This design was run with a modified .lib file in place of the original IHP SG13G2 PDK's. Gate delays, capacitances and power were changed (see the excerpt below), so these are not the results of the original IHP SG13G2. The PDK's .lef, .gds and wire RC files are unchanged.

--- src/rtl/coin_collector_pkg.sv ---
// coin_collector_pkg: shared definitions for the ticket vending front end.
//   - FSM state encoding (IDLE / COLLECT / HOLD)
//   - ticket range and refund code
//   - coin face values, also consumed by the pricing/change stage
package coin_collector_pkg;

    typedef enum logic [1:0] {
        IDLE    = 2'd0,
        COLLECT = 2'd1,
        HOLD    = 2'd2
    } state_t;

    localparam int CNT_W     = 4;
    localparam int NUM_COINS = 3;

    localparam logic [3:0] TICKET_MIN    = 4'd2;
    localparam logic [3:0] TICKET_MAX    = 4'd10;
    localparam logic [3:0] TICKET_REFUND = 4'd0;

    localparam logic [3:0] COIN_ONE_VAL  = 4'd1;
    localparam logic [3:0] COIN_FIVE_VAL = 4'd5;
    localparam logic [3:0] COIN_TEN_VAL  = 4'd10;

    function automatic logic ticket_legal(input logic [3:0] t);
        return (t >= TICKET_MIN) && (t <= TICKET_MAX);
    endfunction

endpackage

--- src/rtl/sat_counter4.sv ---
// sat_counter4: 4-bit saturating up-counter.
//   clk, rst_n : clock, async active-low reset
//   inc        : count request; ignored once the counter sits at MAX
//   clr        : synchronous clear, overrides inc
//   cnt        : current count
//   at_max     : count equals MAX (an inc this cycle is dropped)
module sat_counter4 #(
    parameter logic [3:0] MAX = 4'd15
) (
    input  logic       clk,
    input  logic       rst_n,
    input  logic       inc,
    input  logic       clr,
    output logic [3:0] cnt,
    output logic       at_max
);

    assign at_max = (cnt == MAX);

    always_ff @(posedge clk or negedge rst_n) begin
        if (!rst_n)
            cnt <= '0;
        else if (clr)
            cnt <= '0;
        else if (inc && !at_max)
            cnt <= cnt + 4'd1;
    end

endmodule

--- src/rtl/coin_collector.sv ---
// coin_collector: counts 1/5/10-yuan coins, latches the ticket choice and,
// on confirm / cancel / inactivity timeout, presents a frozen
// {one, five, ten, ticket} transaction until vend_ack.
//   clk, rst_n                  : clock, async active-low reset
//   coin_one/five/ten           : one-cycle coin pulses
//   sel_valid, ticket_sel       : ticket choice (legal 2..10)
//   confirm, cancel             : passenger buttons
//   vend_ack                    : downstream consumed the transaction
//   one, five, ten, ticket      : presented transaction (ticket 0 = refund)
//   vend_valid                  : transaction valid and stable
//   coin_reject                 : a coin was not counted (registered pulse)
//   busy                        : state is not IDLE
module coin_collector
    import coin_collector_pkg::*;
#(
    parameter int CNT_MAX        = 15,
    parameter int TIMEOUT_CYCLES = 1000
) (
    input  logic       clk,
    input  logic       rst_n,
    input  logic       coin_one,
    input  logic       coin_five,
    input  logic       coin_ten,
    input  logic       sel_valid,
    input  logic [3:0] ticket_sel,
    input  logic       confirm,
    input  logic       cancel,
    input  logic       vend_ack,
    output logic [3:0] one,
    output logic [3:0] five,
    output logic [3:0] ten,
    output logic [3:0] ticket,
    output logic       vend_valid,
    output logic       coin_reject,
    output logic       busy
);

    localparam int              TMR_W    = $clog2(TIMEOUT_CYCLES);
    localparam logic [TMR_W-1:0] TMR_LAST = TMR_W'(TIMEOUT_CYCLES - 1);

    state_t                           state, state_d;
    logic [NUM_COINS-1:0]             coin_in, coin_inc, at_max;
    logic [NUM_COINS-1:0][CNT_W-1:0]  cnt;
    logic [3:0]                       ticket_lat;
    logic [TMR_W-1:0]                 timer;

    logic accepting, sel_ok, activity, do_ack;
    logic go_cancel, go_confirm, go_timeout;

    assign coin_in   = {coin_ten, coin_five, coin_one};
    assign accepting = (state != HOLD);
    assign sel_ok    = sel_valid && ticket_legal(ticket_sel);
    // Any coin pulse counts as activity, even one rejected at saturation.
    assign activity  = (|coin_in) || sel_ok;
    assign do_ack    = (state == HOLD) && vend_ack;

    assign go_cancel  = (state == COLLECT) && cancel;
    // The latch only ever holds legal values, so non-zero means "chosen".
    assign go_confirm = (state == COLLECT) && confirm && !cancel &&
                        (ticket_lat != TICKET_REFUND);
    // A coin or selection on the last idle cycle reloads the timer instead.
    assign go_timeout = (state == COLLECT) && !activity && (timer == TMR_LAST);

    assign coin_inc = accepting ? coin_in : '0;

    // Lane 0 = 1-yuan, lane 1 = 5-yuan, lane 2 = 10-yuan.
    for (genvar g = 0; g < NUM_COINS; g++) begin : g_cnt
        sat_counter4 #(.MAX(4'(CNT_MAX))) u_cnt (
            .clk    (clk),
            .rst_n  (rst_n),
            .inc    (coin_inc[g]),
            .clr    (do_ack),
            .cnt    (cnt[g]),
            .at_max (at_max[g])
        );
    end

    assign one  = cnt[0];
    assign five = cnt[1];
    assign ten  = cnt[2];

    // ---------------- FSM: state register ----------------
    always_ff @(posedge clk or negedge rst_n) begin
        if (!rst_n) state <= IDLE;
        else        state <= state_d;
    end

    // ---------------- FSM: next state ----------------
    always_comb begin
        state_d = state;
        case (state)
            IDLE:    if (activity) state_d = COLLECT;
            COLLECT: if (go_cancel || go_confirm || go_timeout) state_d = HOLD;
            HOLD:    if (vend_ack) state_d = IDLE;
            default: state_d = IDLE;
        endcase
    end

    // ---------------- FSM: outputs ----------------
    always_comb begin
        busy = (state != IDLE);
    end

    // ---------------- datapath ----------------
    always_ff @(posedge clk or negedge rst_n) begin
        if (!rst_n) begin
            ticket_lat  <= TICKET_REFUND;
            timer       <= '0;
            ticket      <= TICKET_REFUND;
            vend_valid  <= 1'b0;
            coin_reject <= 1'b0;
        end else begin
            if (do_ack)
                ticket_lat <= TICKET_REFUND;
            else if (accepting && sel_ok)
                ticket_lat <= ticket_sel;

            // Timer runs only while staying in COLLECT with no activity,
            // so it is zero on every entry to and exit from COLLECT.
            if ((state == COLLECT) && (state_d == COLLECT) && !activity)
                timer <= timer + 1'b1;
            else
                timer <= '0;

            if ((state == COLLECT) && (state_d == HOLD))
                ticket <= go_confirm ? ticket_lat : TICKET_REFUND;
            else if (do_ack)
                ticket <= TICKET_REFUND;

            vend_valid  <= (state_d == HOLD);
            coin_reject <= |(coin_in & (accepting ? at_max : '1));
        end
    end

endmodule

--- config.mk ---
export PLATFORM = ihp-sg13g2
export DESIGN_NAME = coin_collector
export DESIGN_NICKNAME = d
export VERILOG_FILES = /design/src/rtl/coin_collector_pkg.sv /design/src/rtl/sat_counter4.sv /design/src/rtl/coin_collector.sv
export SDC_FILE = /design/constraint.sdc
export NUM_CORES = 1
export LEC_CHECK = 0
export ABC_AREA = 1
export BUFFER_PORTS_ARGS = -buffer_cell sg13g2_buf_2
export CAP_MARGIN = 20
export CORE_MARGIN = 20
export CORE_UTILIZATION = 55
export CTS_CLUSTER_SIZE = 8
export DETAILED_ROUTE_END_ITERATION = 6
export LIB_FILES = /design/modified/sg13g2_stdcell_typ_1p20V_25C.lib
export PLACE_DENSITY = 0.81
export SETUP_SLACK_MARGIN = 0.2
export SLEW_MARGIN = 20
export SYNTH_ARGS = -nofsm -noshare
export SYNTH_HDL_FRONTEND = slang
export SYNTH_SLANG_ARGS = --single-unit
--- constraint.sdc ---
create_clock -name clk -period 0.98 [get_ports clk]
set_input_delay 0.196 -clock clk [delete_from_list [all_inputs] [get_ports clk]]
set_output_delay 0.196 -clock clk [all_outputs]
set_load 0.02 [all_outputs]
--- ihp-sg13g2_excerpts/config.mk ---
# Some lines of ihp-sg13g2/config.mk
# A value set with ?= is a default, which the design's own settings replace.
export DONT_USE_CELLS += \
sg13g2_lgcp_1 \
sg13g2_sighold \
sg13g2_slgcp_1 \
sg13g2_dfrbp_2
export CORE_MARGIN ?= 17.5
export PLACE_DENSITY ?= 0.65
export MIN_ROUTING_LAYER    ?= Metal2
export MAX_ROUTING_LAYER    ?= Metal5
--- ihp-sg13g2_excerpts/tech.lef ---
# Some lines of ihp-sg13g2/lef/sg13g2_tech.lef
LAYER Metal1
  TYPE ROUTING ;
  DIRECTION HORIZONTAL ;
  PITCH 0.42 ;
  WIDTH 0.16 ;
END Metal1
LAYER Metal2
  TYPE ROUTING ;
  DIRECTION VERTICAL ;
  PITCH 0.48 ;
  WIDTH 0.20 ;
END Metal2
LAYER Metal3
  TYPE ROUTING ;
  DIRECTION HORIZONTAL ;
  PITCH 0.42 ;
  WIDTH 0.20 ;
END Metal3
LAYER Metal4
  TYPE ROUTING ;
  DIRECTION VERTICAL ;
  PITCH 0.48 ;
  WIDTH 0.20 ;
END Metal4
LAYER Metal5
  TYPE ROUTING ;
  DIRECTION HORIZONTAL ;
  PITCH 0.42 ;
  WIDTH 0.20 ;
END Metal5
# Some lines of ihp-sg13g2/lef/sg13g2_stdcell.lef
SITE CoreSite
  CLASS CORE ;
  SIZE 0.48 BY 3.78 ;
END CoreSite
--- ihp-sg13g2_excerpts/setRC.tcl ---
# Some lines of ihp-sg13g2/setRC.tcl
# Resistance in kohm and capacitance in pF, per um of wire. Final timing uses extracted values instead.
set_layer_rc -layer Metal2 -resistance 2.53519E-03 -capacitance 1.69121E-04
set_layer_rc -layer Metal3 -resistance 1.54329E-03 -capacitance 1.82832E-04
set_layer_rc -layer Metal4 -resistance 6.31424E-04 -capacitance 1.66454E-04
set_layer_rc -layer Metal5 -resistance 6.84051E-04 -capacitance 8.57431E-05
set_wire_rc -signal -resistance 2.07259E-03 -capacitance 1.73072E-04
set_wire_rc -clock -resistance 2.48603E-03 -capacitance 1.44812E-04
--- ihp-sg13g2_excerpts/modified/cells.lib ---
/* modified .lib (not the original values) */
/* Excerpt of the modified library that the flow read. It holds, for a selection of cell families,
   the type with the most total area after synthesis (run 1). It also covers part of the worst setup
   path after synthesis (run 1). Some of that path's arcs have their delay table, with only the
   index points near the path's slews and loads. Where several tables fit an arc's edges, the
   slowest sets its delay; tables that set no delay on this path are left out. The other tables are
   samples, cut to their first index points. Everything else is left out. */
/* /design/modified/sg13g2_stdcell_typ_1p20V_25C.lib (modified) */
library (sg13g2_stdcell_typ_1p20V_25C) {
  delay_model : table_lookup;
  capacitive_load_unit (1,pf);
  leakage_power_unit : "1pW";
  time_unit : "1ns";
  voltage_unit : "1V";
  nom_voltage : 1.2;
  power_lut_template (POWER_7x7ds1) {
    variable_1 : input_transition_time;
    variable_2 : total_output_net_capacitance;
  }
  lu_table_template (TIMING_DELAY_7x7ds1) {
    variable_1 : input_net_transition;
    variable_2 : total_output_net_capacitance;
  }
  power_lut_template (passive_POWER_7x1ds1) {
    variable_1 : input_transition_time;
  }
  cell (sg13g2_a21oi_1) {
    area : 9.072;
    cell_leakage_power : 41.2117;
    pin (Y) {
      direction : "output";
      function : "!((A1*A2)+B1)";
      max_capacitance : 0.3;
      timing () {
        related_pin : "A1";
        timing_sense : negative_unate;
        timing_type : combinational;
        cell_rise (TIMING_DELAY_7x7ds1) {
          index_1 ("0.0186, 0.0966");
          index_2 ("0.001, 0.0234");
          values ( \
            "0.0342444, 0.130453", \
            "0.0530329, 0.154148" \
          );
        }
      }
    }
    pin (A1) {
      direction : "input";
      capacitance : 0.0036167;
      rise_capacitance : 0.0035831;
      fall_capacitance : 0.0036503;
    }
    pin (A2) {
      direction : "input";
      capacitance : 0.00365939;
      rise_capacitance : 0.00371498;
      fall_capacitance : 0.00360379;
    }
    pin (B1) {
      direction : "input";
      capacitance : 0.00345395;
      rise_capacitance : 0.00353856;
      fall_capacitance : 0.00336935;
    }
  }
  cell (sg13g2_and3_1) {
    area : 12.7008;
    cell_leakage_power : 104.13;
    pin (X) {
      direction : "output";
      function : "(A*B*C)";
      max_capacitance : 0.3;
      timing () {
        related_pin : "A";
        timing_sense : positive_unate;
        timing_type : combinational;
        cell_rise (TIMING_DELAY_7x7ds1) {
          index_1 ("0.0186, 0.0966");
          index_2 ("0.001, 0.0234, 0.039");
          values ( \
            "0.0791124, 0.145647, 0.184334", \
            "0.107096, 0.17408, 0.213021" \
          );
        }
      }
    }
    pin (A) {
      direction : "input";
      capacitance : 0.00365144;
      rise_capacitance : 0.00364118;
      fall_capacitance : 0.00366168;
    }
    pin (B) {
      direction : "input";
      capacitance : 0.00362075;
      rise_capacitance : 0.0036814;
      fall_capacitance : 0.0035601;
    }
    pin (C) {
      direction : "input";
      capacitance : 0.00363237;
      rise_capacitance : 0.00371032;
      fall_capacitance : 0.00355442;
    }
  }
  cell (sg13g2_buf_2) {
    area : 9.072;
    cell_leakage_power : 78.0643;
    pin (X) {
      direction : "output";
      function : "A";
      max_capacitance : 0.6;
      timing () {
        related_pin : "A";
        timing_sense : positive_unate;
        timing_type : combinational;
        cell_rise (TIMING_DELAY_7x7ds1) {
          index_1 ("0.0186, 0.0966, 0.174");
          index_2 ("0.001, 0.0468");
          values ( \
            "0.0319589, 0.0719351", \
            "0.0532998, 0.0938921", \
            "0.0671078, 0.108545" \
          );
        }
      }
    }
    pin (A) {
      direction : "input";
      capacitance : 0.00350981;
      rise_capacitance : 0.00356842;
      fall_capacitance : 0.0034512;
    }
  }
  cell (sg13g2_dfrbpq_1) {
    area : 48.9888;
    cell_leakage_power : 245.048;
    pin (Q) {
      direction : "output";
      function : "IQ";
      max_capacitance : 0.3;
      timing () {
        related_pin : "CLK";
        timing_sense : non_unate;
        timing_type : rising_edge;
        cell_fall (TIMING_DELAY_7x7ds1) {
          index_1 ("0.0186, 0.0966");
          index_2 ("0.0234, 0.039");
          values ( \
            "0.140109, 0.1633", \
            "0.165392, 0.188674" \
          );
        }
      }
    }
    pin (CLK) {
      direction : "input";
      capacitance : 0.00365598;
      rise_capacitance : 0.00391954;
      fall_capacitance : 0.00334848;
      internal_power () {
        rise_power (passive_POWER_7x1ds1) {
          index_1 ("0.0186, 0.0966");
          values ( \
            "0.0175644, 0.0169502" \
          );
        }
      }
    }
    pin (D) {
      direction : "input";
      capacitance : 0.0018739;
      rise_capacitance : 0.00186058;
      fall_capacitance : 0.00188723;
    }
    pin (RESET_B) {
      direction : "input";
      capacitance : 0.00671439;
      rise_capacitance : 0.0067275;
      fall_capacitance : 0.00670346;
    }
    ff (IQ,IQN) {
      clear : "RESET_B'";
      clocked_on : "CLK";
      next_state : "D";
    }
  }
  cell (sg13g2_inv_1) {
    area : 5.4432;
    cell_leakage_power : 40.322;
    pin (Y) {
      direction : "output";
      function : "!(A)";
      max_capacitance : 0.3;
      timing () {
        related_pin : "A";
        timing_sense : negative_unate;
        timing_type : combinational;
        cell_rise (TIMING_DELAY_7x7ds1) {
          index_1 ("0.0186, 0.0966");
          index_2 ("0.001, 0.0234");
          values ( \
            "0.0154235, 0.0636727", \
            "0.0298751, 0.0955342" \
          );
        }
      }
    }
    pin (A) {
      direction : "input";
      capacitance : 0.00298215;
      rise_capacitance : 0.00303597;
      fall_capacitance : 0.00292834;
    }
  }
  cell (sg13g2_inv_4) {
    area : 10.8864;
    pin (Y) {
      direction : "output";
      function : "!(A)";
      max_capacitance : 1.2;
      timing () {
        related_pin : "A";
        timing_sense : negative_unate;
        timing_type : combinational;
        cell_rise (TIMING_DELAY_7x7ds1) {
          index_1 ("0.0186, 0.0966, 0.174");
          index_2 ("0.001, 0.0936, 0.156");
          values ( \
            "0.0125325, 0.0633072, 0.095862", \
            "0.0232995, 0.095118, 0.128933", \
            "0.0284782, 0.120255, 0.158134" \
          );
        }
      }
    }
    pin (A) {
      direction : "input";
      capacitance : 0.0116699;
      rise_capacitance : 0.0118792;
      fall_capacitance : 0.0114606;
    }
  }
  cell (sg13g2_nand2_1) {
    area : 7.2576;
    cell_leakage_power : 31.6858;
    pin (Y) {
      direction : "output";
      function : "!(A*B)";
      max_capacitance : 0.3;
      timing () {
        related_pin : "A";
        timing_sense : negative_unate;
        timing_type : combinational;
        cell_fall (TIMING_DELAY_7x7ds1) {
          index_1 ("0.0186, 0.0966");
          index_2 ("0.001, 0.0234");
          values ( \
            "0.0229135, 0.0943479", \
            "0.0402277, 0.125855" \
          );
        }
      }
      internal_power () {
        related_pin : "B";
        rise_power (POWER_7x7ds1) {
          index_1 ("0.0186, 0.0966, 0.174");
          index_2 ("0.001, 0.0234, 0.039");
          values ( \
            "0.00243605, 0.0026203, 0.00258948", \
            "0.00224554, 0.0024503, 0.00245679", \
            "0.00239083, 0.00237329, 0.00241963" \
          );
        }
      }
    }
    pin (A) {
      direction : "input";
      capacitance : 0.00305909;
      rise_capacitance : 0.0031033;
      fall_capacitance : 0.00301487;
    }
    pin (B) {
      direction : "input";
      capacitance : 0.00315681;
      rise_capacitance : 0.00328179;
      fall_capacitance : 0.00303181;
    }
  }
  cell (sg13g2_nor2_1) {
    area : 7.2576;
    cell_leakage_power : 37.3156;
    pin (Y) {
      direction : "output";
      function : "!(A+B)";
      max_capacitance : 0.3;
      timing () {
        related_pin : "B";
        timing_sense : negative_unate;
        timing_type : combinational;
        cell_rise (TIMING_DELAY_7x7ds1) {
          index_1 ("0.0186, 0.0966");
          index_2 ("0.001, 0.0234");
          values ( \
            "0.0294183, 0.139344", \
            "0.0484042, 0.168646" \
          );
        }
      }
    }
    pin (A) {
      direction : "input";
      capacitance : 0.00322312;
      rise_capacitance : 0.00319291;
      fall_capacitance : 0.00325333;
    }
    pin (B) {
      direction : "input";
      capacitance : 0.0030942;
      rise_capacitance : 0.00317234;
      fall_capacitance : 0.00301606;
    }
  }
  cell (sg13g2_o21ai_1) {
    area : 9.072;
    cell_leakage_power : 51.9224;
    pin (Y) {
      direction : "output";
      function : "!((A1+A2)*B1)";
      max_capacitance : 0.3;
      timing () {
        related_pin : "B1";
        timing_sense : negative_unate;
        timing_type : combinational;
        when : "(!A1 * A2)";
        cell_fall (TIMING_DELAY_7x7ds1) {
          index_1 ("0.0186, 0.0966");
          index_2 ("0.001, 0.0234, 0.039");
          values ( \
            "0.0164876, 0.0677273, 0.10243", \
            "0.0277121, 0.0890487, 0.124273" \
          );
        }
      }
      internal_power () {
        related_pin : "B1";
        rise_power (POWER_7x7ds1) {
          index_1 ("0.0186, 0.0966, 0.174");
          index_2 ("0.001, 0.0234, 0.039");
          values ( \
            "0.00262373, 0.00341938, 0.00340757", \
            "0.00238613, 0.00305371, 0.00311408", \
            "0.00261584, 0.0028296, 0.00304085" \
          );
        }
      }
    }
    pin (A1) {
      direction : "input";
      capacitance : 0.00455159;
      rise_capacitance : 0.00467664;
      fall_capacitance : 0.00442654;
    }
    pin (A2) {
      direction : "input";
      capacitance : 0.00450981;
      rise_capacitance : 0.00476218;
      fall_capacitance : 0.00425744;
    }
    pin (B1) {
      direction : "input";
      capacitance : 0.004333;
      rise_capacitance : 0.00445449;
      fall_capacitance : 0.00421151;
    }
  }
  cell (sg13g2_xnor2_1) {
    area : 14.5152;
    cell_leakage_power : 75.9591;
    pin (Y) {
      direction : "output";
      function : "!(A^B)";
      max_capacitance : 0.3;
      timing () {
        related_pin : "A";
        timing_sense : non_unate;
        timing_type : combinational;
        cell_rise (TIMING_DELAY_7x7ds1) {
          index_1 ("0.0186, 0.0966");
          index_2 ("0.001, 0.0234, 0.039");
          values ( \
            "0.0462367, 0.158453, 0.234895", \
            "0.0696471, 0.185796, 0.262547" \
          );
        }
      }
    }
    pin (A) {
      direction : "input";
      capacitance : 0.00590288;
      rise_capacitance : 0.00593773;
      fall_capacitance : 0.00586803;
    }
    pin (B) {
      direction : "input";
      capacitance : 0.00534273;
      rise_capacitance : 0.00536509;
      fall_capacitance : 0.00532036;
    }
  }
}
(results with the modified .lib)
# == Word level (Yosys, flattened, before mapping) ==
# Index checks and enable logic that the tools add are counted.
# word_totals
ff_bits,34
input_bits,13
output_inout_bits,19
wordCells,77
# classes
n_addsub,4
magnitude_cmp,2
eq_ne,9
n_mux,18
bitwise_logic,1
reduce_logical,34
# op_table
operator,count
4-bit 2-to-1 mux,11
1-bit logical AND,16
4-bit by 1-bit adder with 4-bit output (second input constant),3
4-bit equality test (second input constant),3
2-bit nonzero test,6
10-bit by 1-bit adder with 10-bit output (second input constant),1
10-bit equality test (second input constant),1
10-bit 2-to-1 mux,1
2-bit 2-to-1 mux,3
3-bit 2-to-1 mux,2
2-bit one-hot mux with 3 select lines,1
3-bit OR reduction,2
1-bit logical NOT,5
2-bit by 1-bit equality test with 1-bit output (second input constant),2
2-bit equality test (second input constant),2
4-bit by 2-bit greater-or-equal comparator with 1-bit output (second input constant),1
4-bit less-or-equal comparator (second input constant),1
4-bit nonzero test,1
3-bit bitwise AND,1
1-bit logical OR,3
2-bit logical NOT,1
2-bit inequality test (second input constant),1

# == Depth between registers and ports, before layout ==
# Gate-level depths: netlist (run 1).
# depth
depth_word,14
mapped_depth,10
depth_no_buf,10

# == By module ==
# A second synthesis (run 1) with hierarchy kept.
# hier_totals
hier_cells,212
area_unflattened_um2,3099.0
# modules_own_cells
module,n_inst,cells_per_inst,area_each_um2,seq_area_each_um2
coin_collector,1,125,1923.3,1028.8
sat_counter4,3,29,391.9,196.0

# == Worst setup path after synthesis (run 1) ==
# No wires, ideal clock.
# synth_path
path_kind,register to register
startpoint,register state[1]
endpoint,register g_cnt[0].u_cnt.cnt[2]
setup_time_ps,78
arrival_ps,618
required_time_ps,902
slack_ps,284
path_stages_with_launch,11
n_path_buf,0
period_less_slack_ps,696
cell_sequence,dfrbpq_1 > inv_1 > nor2_2 > inv_4 > o21ai_1 > nand2b_1 > nor2_1 > nand2_1 > inv_1 > nand2_1 > nor2b_1
# synth_between
elab_chain_cells,4
elab_cells_between_ends,7
classes_between,eq/ne: 2; mux: 2; reduce/logical: 3
# synth_rtl
element,line,text
from (decl),coin_collector.sv:41,"state_t state, state_d;"
from (signal assigned),coin_collector.sv:85,else state <= state_d;
2-bit inequality test,coin_collector.sv:51,assign accepting = (state != HOLD);
3-bit 2-to-1 mux,coin_collector.sv:64,assign coin_inc = accepting ? coin_in : '0;
1-bit logical AND,sat_counter4.sv:25,else if (inc && !at_max)
2-bit nonzero test (no line),-,
to (signal assigned),sat_counter4.sv:26,cnt <= cnt + 4'd1;
to (decl),sat_counter4.sv:14,"output logic [3:0] cnt,"
# Parallel ways exist; a longest one is shown, timed or not.
# A chain may end at the register's enable or synchronous reset.

# == Final worst setup path (run 1) ==
# layout_path
startpoint,register timer[0]
endpoint,register timer[5]
# layout_between
elab_chain_cells,9
elab_cells_between_ends,10
classes_between,add/sub: 1; eq/ne: 2; mux: 3; reduce/logical: 4
# layout_rtl
element,line,text
from (decl),coin_collector.sv:45,logic [TMR_W-1:0] timer;
from (signal assigned),coin_collector.sv:121,timer <= timer + 1'b1;
10-bit equality test,coin_collector.sv:62,assign go_timeout = (state == COLLECT) && !activity && (timer == TMR_LAST);
1-bit logical AND,coin_collector.sv:62,
1-bit logical OR,coin_collector.sv:93,COLLECT: if (go_cancel || go_confirm || go_timeout) state_d = HOLD;
2-bit 2-to-1 mux,coin_collector.sv:93,
2-bit one-hot mux with 3 select lines,coin_collector.sv:91,case (state)
2-bit by 1-bit equality test with 1-bit output,coin_collector.sv:120,if ((state == COLLECT) && (state_d == COLLECT) && !activity)
1-bit logical AND (2 in a row),coin_collector.sv:120,
10-bit 2-to-1 mux *,coin_collector.sv:120,
# Mark *: on every way between the ends. The rest lies on a longest branch, timed or not.

# == The excerpt's cells in the synthesized netlist (run 1) ==
# synth_cells_by_type
lib_cell,count,area_um2
dfrbpq_1,33,1616.6
o21ai_1,24,217.7
nand2_1,28,203.2
inv_1,29,157.9
nor2_1,21,152.4
xnor2_1,5,72.6
a21oi_1,6,54.4
and3_1,1,12.7
inv_4,1,10.9
buf_2,1,9.1
types not in the excerpt (11),35,361.1
total,184,2868.6

# == Worst setup path after synthesis (run 1), arc by arc ==
# No wires, ideal clock.
# synth_path_start
path_kind,register to register
launch_clk_at_ns,0.0000
# synth_path_arcs
lib_cell,arc,edge_in_out,input_slew_ns,load_cap_pF,arc_delay_ns
dfrbpq_1,CLK -> Q,rise -> fall,0.0000,0.0262,0.1382
inv_1,A -> Y,fall -> rise,0.0583,0.0094,0.0441
nor2_2,B -> Y,rise -> fall,0.0396,0.0177,0.0413
inv_4,A -> Y,fall -> rise,0.0334,0.0181,0.0247
o21ai_1,B1 -> Y,rise -> fall,0.0214,0.0054,0.0269
nand2b_1,A_N -> Y,fall -> fall,0.0285,0.0109,0.0829
nor2_1,B -> Y,fall -> rise,0.0579,0.0079,0.0743
nand2_1,A -> Y,rise -> fall,0.0736,0.0029,0.0421
inv_1,A -> Y,fall -> rise,0.0302,0.0111,0.0404
nand2_1,A -> Y,rise -> fall,0.0407,0.0060,0.0447
nor2b_1,B_N -> Y,fall -> fall,0.0405,0.0019,0.0585
# synth_capture
arrival_ns,0.6182
required_time_ns,0.9017
slack_ns,0.2835

(results with the modified .lib)
==> metrics.csv, run 1 <==
stage,metric,value,unit
outcome,result of the run,"finished, final reports clean",
timing,number of pins with negative max-slew slack in the final report,0,
drt,Metal3 layer wire length in the routed design,2185,um
clock_tree,number of H-tree levels,3,
synth,Most used DFF post-synth,sg13g2_dfrbpq_1,
power_and_ir_drop,power share of the sequential group,0.610,
clock_tree,CTS tree,done,
timing,clk_skew,0.003997,ns
worst_hold_path,class of the tightest hold or removal check,input port to flop,
clock_tree,clock root buffer,sg13g2_buf_4,
synth,average instance area after synthesis,15.59,sq um
timing,final number of setup-violating endpoints,0,
setup_path,arrival time worst endpoint,0.78,ns
job,number of max-cap violations,0,
finish,Final Net Count,257,
finish,non-filler cells in the finished layout,249,
finish,layout-stage area growth over the synthesis result,22.71,%
power_and_ir_drop,worst supply voltage drop on vdd,18.90,mV
setup_path,kind of critical path,flop to flop,
power_and_ir_drop,proportion of power drawn by the clock network,0.159,
synth,nets in the synthesized netlist,197,
power_and_ir_drop,internal cell power,0.005256,W
grt,wire length of the first global-routing pass,8308,um
grt,total overflow reported by the global router,0,
setup_path,Worst Path Required,1.03,ns
floorplanning,I/O Pins,32,
place,number of port buffers,31,
clock_tree,clock-pin transition on the worst setup and hold timing paths,0.03,ns
place,number of cells after detailed placement,221,
drt,wire length the detailed router placed on Metal2,3187,um
synth,Yosys top cell area share,0.5636,
clock_tree,clock sink count,33,
finish,antenna cell count,0,
grt,via count of the first global-routing pass,1394,
timing,Sum Neg Setup Slack,0,ns
grt,maximum number of pins on one net before global-route repair,9,
timing,peak clock frequency supported by timing,1.358,GHz
floorplanning,horizontal die dimension,112.2,um
timing,setup repair after global routing missed its margin,yes,
floorplanning,standard-cell rows,18,
place,Setup Slack @ Placement,0.08887,ns
drt,via density per instance,5.410,
place,HPWL after detailed placement,4036,um
power_and_ir_drop,share of power burned in combinational logic,0.231,
drt,detailed-route via count,1347,
drt,DRC Markers,0,
synth,mapped cell area,2869,sq um
timing,Worst Max-Slew Pin Slew,0.2146,ns
timing,relative max-transition margin,0.9144,
grt,Total Routing Usage GR,0.06127,
drt,Detailed Route Iter0 Violations,42,
drt,Metal4 WL,64,um
power_and_ir_drop,Psw,0.001467,W
floorplanning,Die Y,112.2,um
synth,flop and latch count out of synthesis,33,
timing,pins over their fanout limit,0,
timing,total count of hold-check failures in the final report,0,
synth,number of distinct library cell variants in the gate-level netlist after synthesis,21,
floorplanning,tap cell count,0,
setup_path,Worst Setup Start Kind,flop,
power_and_ir_drop,standby leakage power,43.11,nW
timing,setup slack after layout,0.2439,ns
synth,most repeated cell in the gate-level netlist after synthesis,sg13g2_dfrbpq_1,
finish,cell area after layout,3520,sq um
power_and_ir_drop,total power per unit cell area,1910,nW/um^2
place,final estimated routing congestion in global placement,0.5258,
drt,final WL,5441,um
finish,number of filler cells placed in the layout,231,
timing,crit share post-route,0.7512,
synth,share of synthesized area occupied by flip-flops and latches,0.5636,
synth,warning count from the yosys run,1,
finish,core occupancy in the finished layout,0.7185,
clock_tree,maximum count of clock buffers along a single path,2,
finish,share of final-layout standard cells stronger than drive strength 1,0.2932,
synth,most numerous cell types in the synthesized netlist,"sg13g2_dfrbpq_1 (33), sg13g2_inv_1 (29), sg13g2_nand2_1 (28)",
clock_tree,clock latency on the worst-skew pair,0.13,ns
floorplanning,effective utilization at floorplan,0.5856,
drt,routed len/inst,21.85,um
synth,Mapped Cells,184,
power_and_ir_drop,share of total power consumed by net switching,0.2182,
grt,number of antenna violations at the first check in global routing,0,
floorplanning,overall die area,12590,sq um
synth,"top cells by area, synth","sg13g2_dfrbpq_1 (56%), sg13g2_o21ai_1 (7.6%), sg13g2_nand2_1 (7.1%)",
synth,cell type with the largest total area after synthesis,sg13g2_dfrbpq_1,
floorplanning,core area,4899,sq um
drt,Initial DRT Pass Iterations,4,
place,dpl cell area,3193,sq um
setup_path,Worst setup EP type,flop,
timing,fin crit period,0.7361,ns
setup_path,highest net fanout along the worst path,7,
drt,number of antenna-violating nets in the routed design,0,
clock_tree,clock buffers created by TritonCTS,9,
-- flip-flops by register name, indices dropped and copies added, names as in the netlist --
| name | cells |
|---|---|
| g_cnt.u_cnt.cnt | 12 |
| timer | 10 |
| coin_reject | 1 |
| ticket | 4 |
| state | 2 |
| ticket_lat | 4 |
-- cells in the final DEF, fill, tap and decap left out, types with 2 or more instances in the layout --
cell type,Yosys,routed
sg13g2_dfrbpq_1,33,30
sg13g2_nand3_1,7,7
sg13g2_nor2b_1,5,4
sg13g2_nand2_2,4,6
sg13g2_dfrbpq_2,0,3
sg13g2_nand2b_2,0,2
sg13g2_xor2_1,4,4
sg13g2_buf_1,1,17
sg13g2_nor2_2,4,8
sg13g2_nor3_1,2,2
sg13g2_inv_1,29,29
sg13g2_a21oi_1,6,6
sg13g2_nor2b_2,1,2
sg13g2_nor2_1,21,17
sg13g2_o21ai_1,24,24
sg13g2_buf_2,1,41
sg13g2_nand2_1,28,26
sg13g2_buf_4,0,9
sg13g2_xnor2_1,5,5
sg13g2_nand2b_1,5,3
-- kinds of logic (layout without fill, tap and decap cells) --
kind of cell              count (synthesis)  after routing  synth area share
AOI/OAI and AO/OA                        30             30           0.09488
xor gates and xnor gates                  9              9           0.04554
buffers and inverters                    32             97           0.06452
DFF                                      33             33            0.5636
and+or+nand+nor                          80             80            0.2315
-- power groups by stage --
stage	Combinational (W)	Clock [W]	Sequential, W
final	0.00155	0.00107	0.00410
after CTS	0.00150	0.00107	0.00410
after detailed placement	0.00148	0	0.00412
after floorplan	0.000726	0	0.00427
after global placement	0.00144	0	0.00410
after global routing	0.00169	0.00115	0.00414
-- what timing repair did --
action | in CTS | in global routing
resized for setup | 2 | 13
pin swaps | 2 | 5
endpoints found under the hold margin | 0 | 0
gates cloned | 0 | 0
endpoints found under the setup margin | 7 | 22
hold buffers | 0 | 0
setup buffers | 4 | 8
-- layer usage --
metal	GRT usage	share of wire	vias to the layer above
Metal1	-	-	731
Metal2	0.1591	0.59	585
Metal3	0.09444	0.40	29
Metal4	0	0.012	2
Metal5	0	0.00037	-
-- worst max-delay path, cell delays in order, from the launching register on --
cell,delay [ns]
sg13g2_dfrbpq_2,0.14
sg13g2_nand2_2,0.04
sg13g2_nor2b_2,0.06
sg13g2_buf_2,0.05
sg13g2_nand3b_1,0.08
sg13g2_o21ai_1,0.09
sg13g2_inv_1,0.04
sg13g2_nand4_1,0.04
sg13g2_buf_2,0.07
sg13g2_nor2_2,0.03
-- per-stage QoR --
stage	power (W)	hold WS, ns
6_report	0.006722	0.1629
4_1_cts	0.006670	0.1549
3_5_place_dp	0.005602	0.1875
2_1_floorplan	0.004993	0.1771
3_3_place_gp	0.005538	0.1826
5_1_grt	0.006985	0.1518
-- path summary, 6_finish.rpt --
check	from	endpoint	slack [ns]	cells after the start
max	timer[0]	timer[5]	0.24	9
min	vend_ack	state[1]	0.16	2
max reg2reg	timer[0]	timer[5]	0.24	9
min reg2reg	ticket_lat[2]	ticket[2]	0.19	2
max in group asynchronous	rst_n	timer[8]	0.53	3
min in group asynchronous	rst_n	g_cnt[2].u_cnt.cnt[2]	0.22	1
-- final cells by class --
| cell class | instances | area [sq um] | area share |
|---|---|---|---|
| clock buffer | 16 | 194.1 | 0.05515 |
| inverter | 30 | 168.7 | 0.04794 |
| multi-input combinational | 119 | 1103 | 0.3134 |
| sequential | 33 | 1622 | 0.4608 |
| timing repair buffer | 51 | 431.8 | 0.1227 |
Power figures use the tool's default switching activity.
==> inputs of run 2 (changes only) <==
==> constraint.sdc (replaced) <==
create_clock -name clk -period 0.8 [get_ports clk]
set_input_delay 0.16 -clock clk [delete_from_list [all_inputs] [get_ports clk]]
set_output_delay 0.16 -clock clk [all_outputs]
set_load 0.02 [all_outputs]
(results with the modified .lib)
==> metrics.csv, run 2 (synthesis gave the netlist of run 1 again) <==
stage,metric,value,unit
timing,final number of setup-violating endpoints,0,
timing,Sum Neg Setup Slack,0,ns
setup_path,Crit path buffers/inverters,3,
floorplanning,horizontal die dimension,112.2,um
timing,clk_skew,0.004107,ns
clock_tree,CTS tree,done,
timing,pins over their fanout limit,0,
setup_path,crit-path max cell delay,0.13,ns
setup_path,CP max stage cell,sg13g2_dfrbpq_2,
clock_tree,clock buffers created by TritonCTS,9,
timing,setup repair after global routing missed its margin,yes,
power_and_ir_drop,standby leakage power,38.24,nW
floorplanning,Die Y,112.2,um
clock_tree,clock-pin transition on the worst setup and hold timing paths,0.02,ns
finish,layout-stage area growth over the synthesis result,33.90,%
grt,total overflow reported by the global router,0,
finish,"commonest non-fill, non-tap cell in the layout",sg13g2_buf_2,
timing,total count of hold-check failures in the final report,0,
floorplanning,effective utilization at floorplan,0.5856,
setup_path,Worst Setup Start Kind,flop,
setup_path,path length in cells of the critical path,10,
place,dpl cell area,3262,sq um
timing,Worst Max-Slew Pin Slew,0.1620,ns
setup_path,Worst Path Required,0.84,ns
setup_path,register-to-register setup slack,0.07,ns
grt,via count of the first global-routing pass,1469,
setup_path,highest net fanout along the worst path,3,
finish,Final Net Count,283,
timing,number of pins with negative max-slew slack in the final report,0,
grt,wire length of the first global-routing pass,9028,um
finish,area used by sequential logic in the layout,1628,sq um
setup_path,cell class contributing the biggest share of worst-path delay,simple AND/OR/NAND/NOR gates,
clock_tree,cts hold-fix bufs,0,
job,number of max-cap violations,0,
clock_tree,clock latency on the worst-skew pair,0.13,ns
drt,via density per instance,5.295,
place,HPWL after detailed placement,4170,um
clock_tree,clock root buffer,sg13g2_buf_4,
clock_tree,clock sink count,33,
setup_path,capture point of the critical path,state[1],
finish,core occupancy in the finished layout,0.7841,
worst_hold_path,class of the tightest hold or removal check,input port to flop,
floorplanning,overall die area,12590,sq um
setup_path,Critical path origin,timer[0],
finish,max reg flops,12,
drt,routed len/inst,21.31,um
finish,"commonest cells after routing, fill and taps aside","sg13g2_buf_2 (47), sg13g2_buf_1 (36), sg13g2_dfrbpq_1 (27), sg13g2_inv_1 (24), sg13g2_o21ai_1 (24)",
setup_path,kind of critical path,flop to flop,
drt,detailed-route via count,1456,
clock_tree,number of H-tree levels,3,
timing,fin crit period,0.7255,ns
floorplanning,tap cell count,0,
timing,crit share post-route,0.9068,
setup_path,Reg2Reg Depth,10,
power_and_ir_drop,total power per unit cell area,2241,nW/um^2
drt,final WL,5859,um
finish,antenna cell count,0,
place,final estimated routing congestion in global placement,0.5123,
drt,DRC Markers,0,
finish,largest registers,"g_cnt.u_cnt.cnt (12), timer (10)",
grt,Total Routing Usage GR,0.06686,
floorplanning,I/O Pins,32,
power_and_ir_drop,worst supply voltage drop on vdd,36.70,mV
setup_path,worst reg2reg endpoint,state[1],
setup_path,arrival time worst endpoint,0.77,ns
setup_path,worst reg2reg startpoint,timer[0],
place,number of port buffers,31,
grt,number of antenna violations at the first check in global routing,0,
finish,cell area after layout,3841,sq um
finish,area occupied by multi-input gates,1194,sq um
drt,Initial DRT Pass Iterations,4,
floorplanning,standard-cell rows,18,
timing,relative max-transition margin,0.9354,
timing,peak clock frequency supported by timing,1.378,GHz
clock_tree,maximum count of clock buffers along a single path,2,
drt,Detailed Route Iter0 Violations,75,
floorplanning,core area,4899,sq um
finish,share of final-layout standard cells stronger than drive strength 1,0.4000,
finish,most flop-heavy register,g_cnt.u_cnt.cnt,
grt,maximum number of pins on one net before global-route repair,9,
finish,number of filler cells placed in the layout,208,
setup_path,Worst setup EP type,flop,
timing,final worst hold slack,0.1390,ns
setup_path,sequence of cells on the critical path,"nand2_2, nor2b_2, buf_1, nand3b_1, o21ai_1, nand2_1, inv_1, nor2b_2, buf_1, o21ai_1",
outcome,result of the run,"finished, final reports clean",
drt,number of antenna-violating nets in the routed design,0,
==> run 2: where the power goes <==
part           switching [W]  internal (W)
Clock               0.000483      0.000804
Combinational        0.00115       0.00109
Sequential          0.000289       0.00479
==> run 2: timing repair <==
| item | CTS | global route |
|---|---|---|
| setup endpoints to repair | 31 | 33 |
| setup buffers | 26 | 11 |
| pin swaps | 7 | 11 |
| resized for setup | 16 | 16 |
==> run 2: stage by stage <==
stage / total power (W) / cells / worst slack (ns)
after floorplan: 0.006185 / 184 / 0.1129
after global placement: 0.006854 / 222 / 0.04636
after detailed placement: 0.006950 / 222 / -0.01284
after CTS: 0.008436 / 264 / 0.07628
after global routing: 0.008927 / 275 / 0.01529
final: 0.008606 / 275 / 0.07453
==> run 2: layer usage <==
layer / routed length, um / track usage / vias up / part of all wire
Metal1: - / - / 778 / -
Metal2: 3426 / 0.1774 / 655 / 0.58
Metal3: 2324 / 0.1002 / 23 / 0.40
Metal4: 109 / 0 / 0 / 0.019
Metal5: 0 / 0 / - / 0
==> run 2: final cells by class <==
| type | count | share of cell area |
|---|---|---|
| clock buffers | 16 | 0.05054 |
| inverters | 30 | 0.04629 |
| flip-flops and latches | 33 | 0.4237 |
| repair buffers | 77 | 0.1686 |
| multi-input cells | 119 | 0.3108 |
==> run 2: worst min-delay path by stage <==
stage          cells past startpoint     start       end  slack, ns
2_1_floorplan                      1  timer[0]  timer[0]       0.17
3_3_place_gp                       1  timer[0]  timer[0]       0.18
3_5_place_dp                       1  timer[0]  timer[0]       0.18
4_1_cts                            2  vend_ack  state[1]       0.14
5_1_grt                            2  vend_ack  state[1]       0.13
6_report                           2  vend_ack  state[1]       0.14
==> inputs of run 3 (changes only) <==
--- a/config.mk
+++ b/config.mk
@@ -8,6 +8,7 @@
 export ABC_AREA = 1
 export BUFFER_PORTS_ARGS = -buffer_cell sg13g2_buf_2
 export CAP_MARGIN = 20
+export CORE_ASPECT_RATIO = 1.1
 export CORE_MARGIN = 20
 export CORE_UTILIZATION = 55
 export CTS_CLUSTER_SIZE = 8
(results with the modified .lib)
==> metrics.csv, run 3 (synthesis gave the netlist of run 1 again) <==
stage,metric,value,unit
drt,routed len/inst,20.92,um
drt,DRC Markers,0,
timing,clk_skew,0.002475,ns
finish,Final Net Count,288,
power_and_ir_drop,worst supply voltage drop on vdd,18.67,mV
power_and_ir_drop,internal cell power,0.006681,W
floorplanning,horizontal die dimension,108.9,um
timing,setup repair after global routing missed its margin,yes,
floorplanning,I/O Pins,32,
drt,final WL,5857,um
setup_path,arrival time worst endpoint,0.78,ns
setup_path,Worst setup EP type,flop,
drt,Initial DRT Pass Iterations,7,
timing,fin crit period,0.7273,ns
timing,crit share post-route,0.9092,
finish,share of final-layout standard cells stronger than drive strength 1,0.3821,
job,number of max-cap violations,0,
grt,GR Util Metal3,0.08918,
timing,pins over their fanout limit,0,
drt,Metal3 layer wire length in the routed design,2189,um
grt,total overflow reported by the global router,0,
grt,number of antenna violations at the first check in global routing,0,
power_and_ir_drop,total power per unit cell area,2227,nW/um^2
timing,Sum Neg Setup Slack,0,ns
power_and_ir_drop,standby leakage power,37.36,nW
grt,most heavily used metal layer in global routing,Metal2,
clock_tree,clock root buffer,sg13g2_buf_4,
clock_tree,CTS tree,done,
floorplanning,standard-cell rows,19,
drt,via density per instance,5.321,
setup_path,Worst Setup Start Kind,flop,
power_and_ir_drop,Final Total Pwr,0.008597,W
clock_tree,clock-pin transition on the worst setup and hold timing paths,0.02,ns
clock_tree,maximum count of clock buffers along a single path,2,
grt,maximum number of pins on one net before global-route repair,9,
timing,peak clock frequency supported by timing,1.375,GHz
outcome,result of the run,"finished, final reports clean",
drt,detailed-route via count,1490,
setup_path,CP max stage cell,sg13g2_dfrbpq_2,
power_and_ir_drop,share of power burned in combinational logic,0.262,
place,number of port buffers,31,
worst_hold_path,class of the tightest hold or removal check,input port to flop,
setup_path,cell class contributing the biggest share of worst-path delay,simple AND/OR/NAND/NOR gates,
drt,wire length the detailed router placed on Metal2,3429,um
setup_path,crit-path max cell delay,0.13,ns
timing,number of pins with negative max-slew slack in the final report,0,
place,number of cells after detailed placement,222,
finish,antenna cell count,0,
finish,non-filler cells in the finished layout,280,
timing,Worst Max-Slew Pin Slew,0.1643,ns
clock_tree,cts hold-fix bufs,0,
power_and_ir_drop,share of total power consumed by net switching,0.2229,
place,dpl cell area,3264,sq um
finish,"commonest non-fill, non-tap cell in the layout",sg13g2_buf_2,
drt,Detailed Route Iter0 Violations,75,
clock_tree,clock latency on the worst-skew pair,0.13,ns
finish,largest registers,"g_cnt.u_cnt.cnt (12), timer (10)",
grt,Metal2 layer usage reported by global route,0.1856,
clock_tree,clock sink count,33,
grt,wire length of the first global-routing pass,9252,um
floorplanning,overall die area,12600,sq um
power_and_ir_drop,Psw,0.001916,W
clock_tree,clock buffers created by TritonCTS,9,
floorplanning,effective utilization at floorplan,0.5819,
grt,via count of the first global-routing pass,1525,
timing,final number of setup-violating endpoints,0,
setup_path,kind of critical path,flop to flop,
timing,final worst hold slack,0.1369,ns
setup_path,Crit path buffers/inverters,3,
finish,cell area after layout,3861,sq um
setup_path,highest net fanout along the worst path,8,
power_and_ir_drop,power share of the sequential group,0.588,
grt,Total Routing Usage GR,0.06552,
drt,Metal4 WL,238,um
floorplanning,Die Y,115.7,um
floorplanning,core area,4930,sq um
power_and_ir_drop,proportion of power drawn by the clock network,0.150,
finish,"commonest cells after routing, fill and taps aside","sg13g2_buf_2 (46), sg13g2_buf_1 (41), sg13g2_dfrbpq_1 (27), sg13g2_inv_1 (25), sg13g2_o21ai_1 (24)",
clock_tree,number of H-tree levels,3,
setup_path,Worst Path Required,0.85,ns
floorplanning,tap cell count,0,
finish,most flop-heavy register,g_cnt.u_cnt.cnt,
setup_path,sequence of cells on the critical path,"nand2_2, nor2b_2, buf_2, nand3b_1, o21ai_1, inv_1, nand4_1, buf_4, nor2_1",
drt,number of antenna-violating nets in the routed design,0,
timing,total count of hold-check failures in the final report,0,
finish,layout-stage area growth over the synthesis result,34.60,%
timing,relative max-transition margin,0.9345,
place,HPWL after detailed placement,4117,um
place,final estimated routing congestion in global placement,0.5247,
grt,GR Layer Usage Metal4,0,
finish,max reg flops,12,
## run 3: power groups by stage
| stage | Clock, W | Sequential, W | Combinational [W] |
|---|---|---|---|
| 2_1_floorplan | 0 | 0.00524 | 0.000940 |
| 3_3_place_gp | 0 | 0.00503 | 0.00182 |
| 4_1_cts | 0.00130 | 0.00505 | 0.00208 |
| 6_report | 0.00129 | 0.00505 | 0.00225 |
| 5_1_grt | 0.00138 | 0.00510 | 0.00243 |
| 3_5_place_dp | 0 | 0.00506 | 0.00188 |
## run 3: layout make-up
class / count / area [sq um]
Multi-Input combinational cell: 119 / 1183
Sequential cell: 33 / 1628
Inverter: 30 / 176.0
Clock buffer: 16 / 194.1
Timing Repair Buffer: 82 / 680.4
Fill cell: 221 / 1069
## run 3: per-stage QoR
step | worst slack [ns] | utilization
3_5_place_dp | 0.007597 | 0.6621
6_report | 0.07267 | 0.7832
5_1_grt | 0.02521 | 0.7832
3_3_place_gp | 0.05349 | 0.6621
2_1_floorplan | 0.1129 | -
4_1_cts | 0.09190 | 0.7637
## run 3: repair_timing
item / 4_1_cts / 5_1_grt
setup buffers: 36 / 6
endpoints found under the setup margin: 29 / 33
gates resized for setup: 15 / 15
pin swaps: 16 / 10
endpoints found under the hold margin: 0 / 0
## run 3: final timing paths
kind	startpoint	to	slack (ns)	cells past startpoint
max	timer[0]	timer[7]	0.07	9
min	vend_ack	state[1]	0.14	2
max reg2reg	timer[0]	timer[7]	0.07	9
min reg2reg	ticket_lat[1]	ticket[1]	0.19	2
max in group asynchronous	rst_n	ticket[1]	0.45	2
min in group asynchronous	rst_n	coin_reject	0.16	1
## run 3: routing by layer
layer   vias up  part of all wire
Metal3       39              0.37
Metal2      662              0.59
Metal1      789                 -
Metal4        0             0.041
Metal5        -                 0
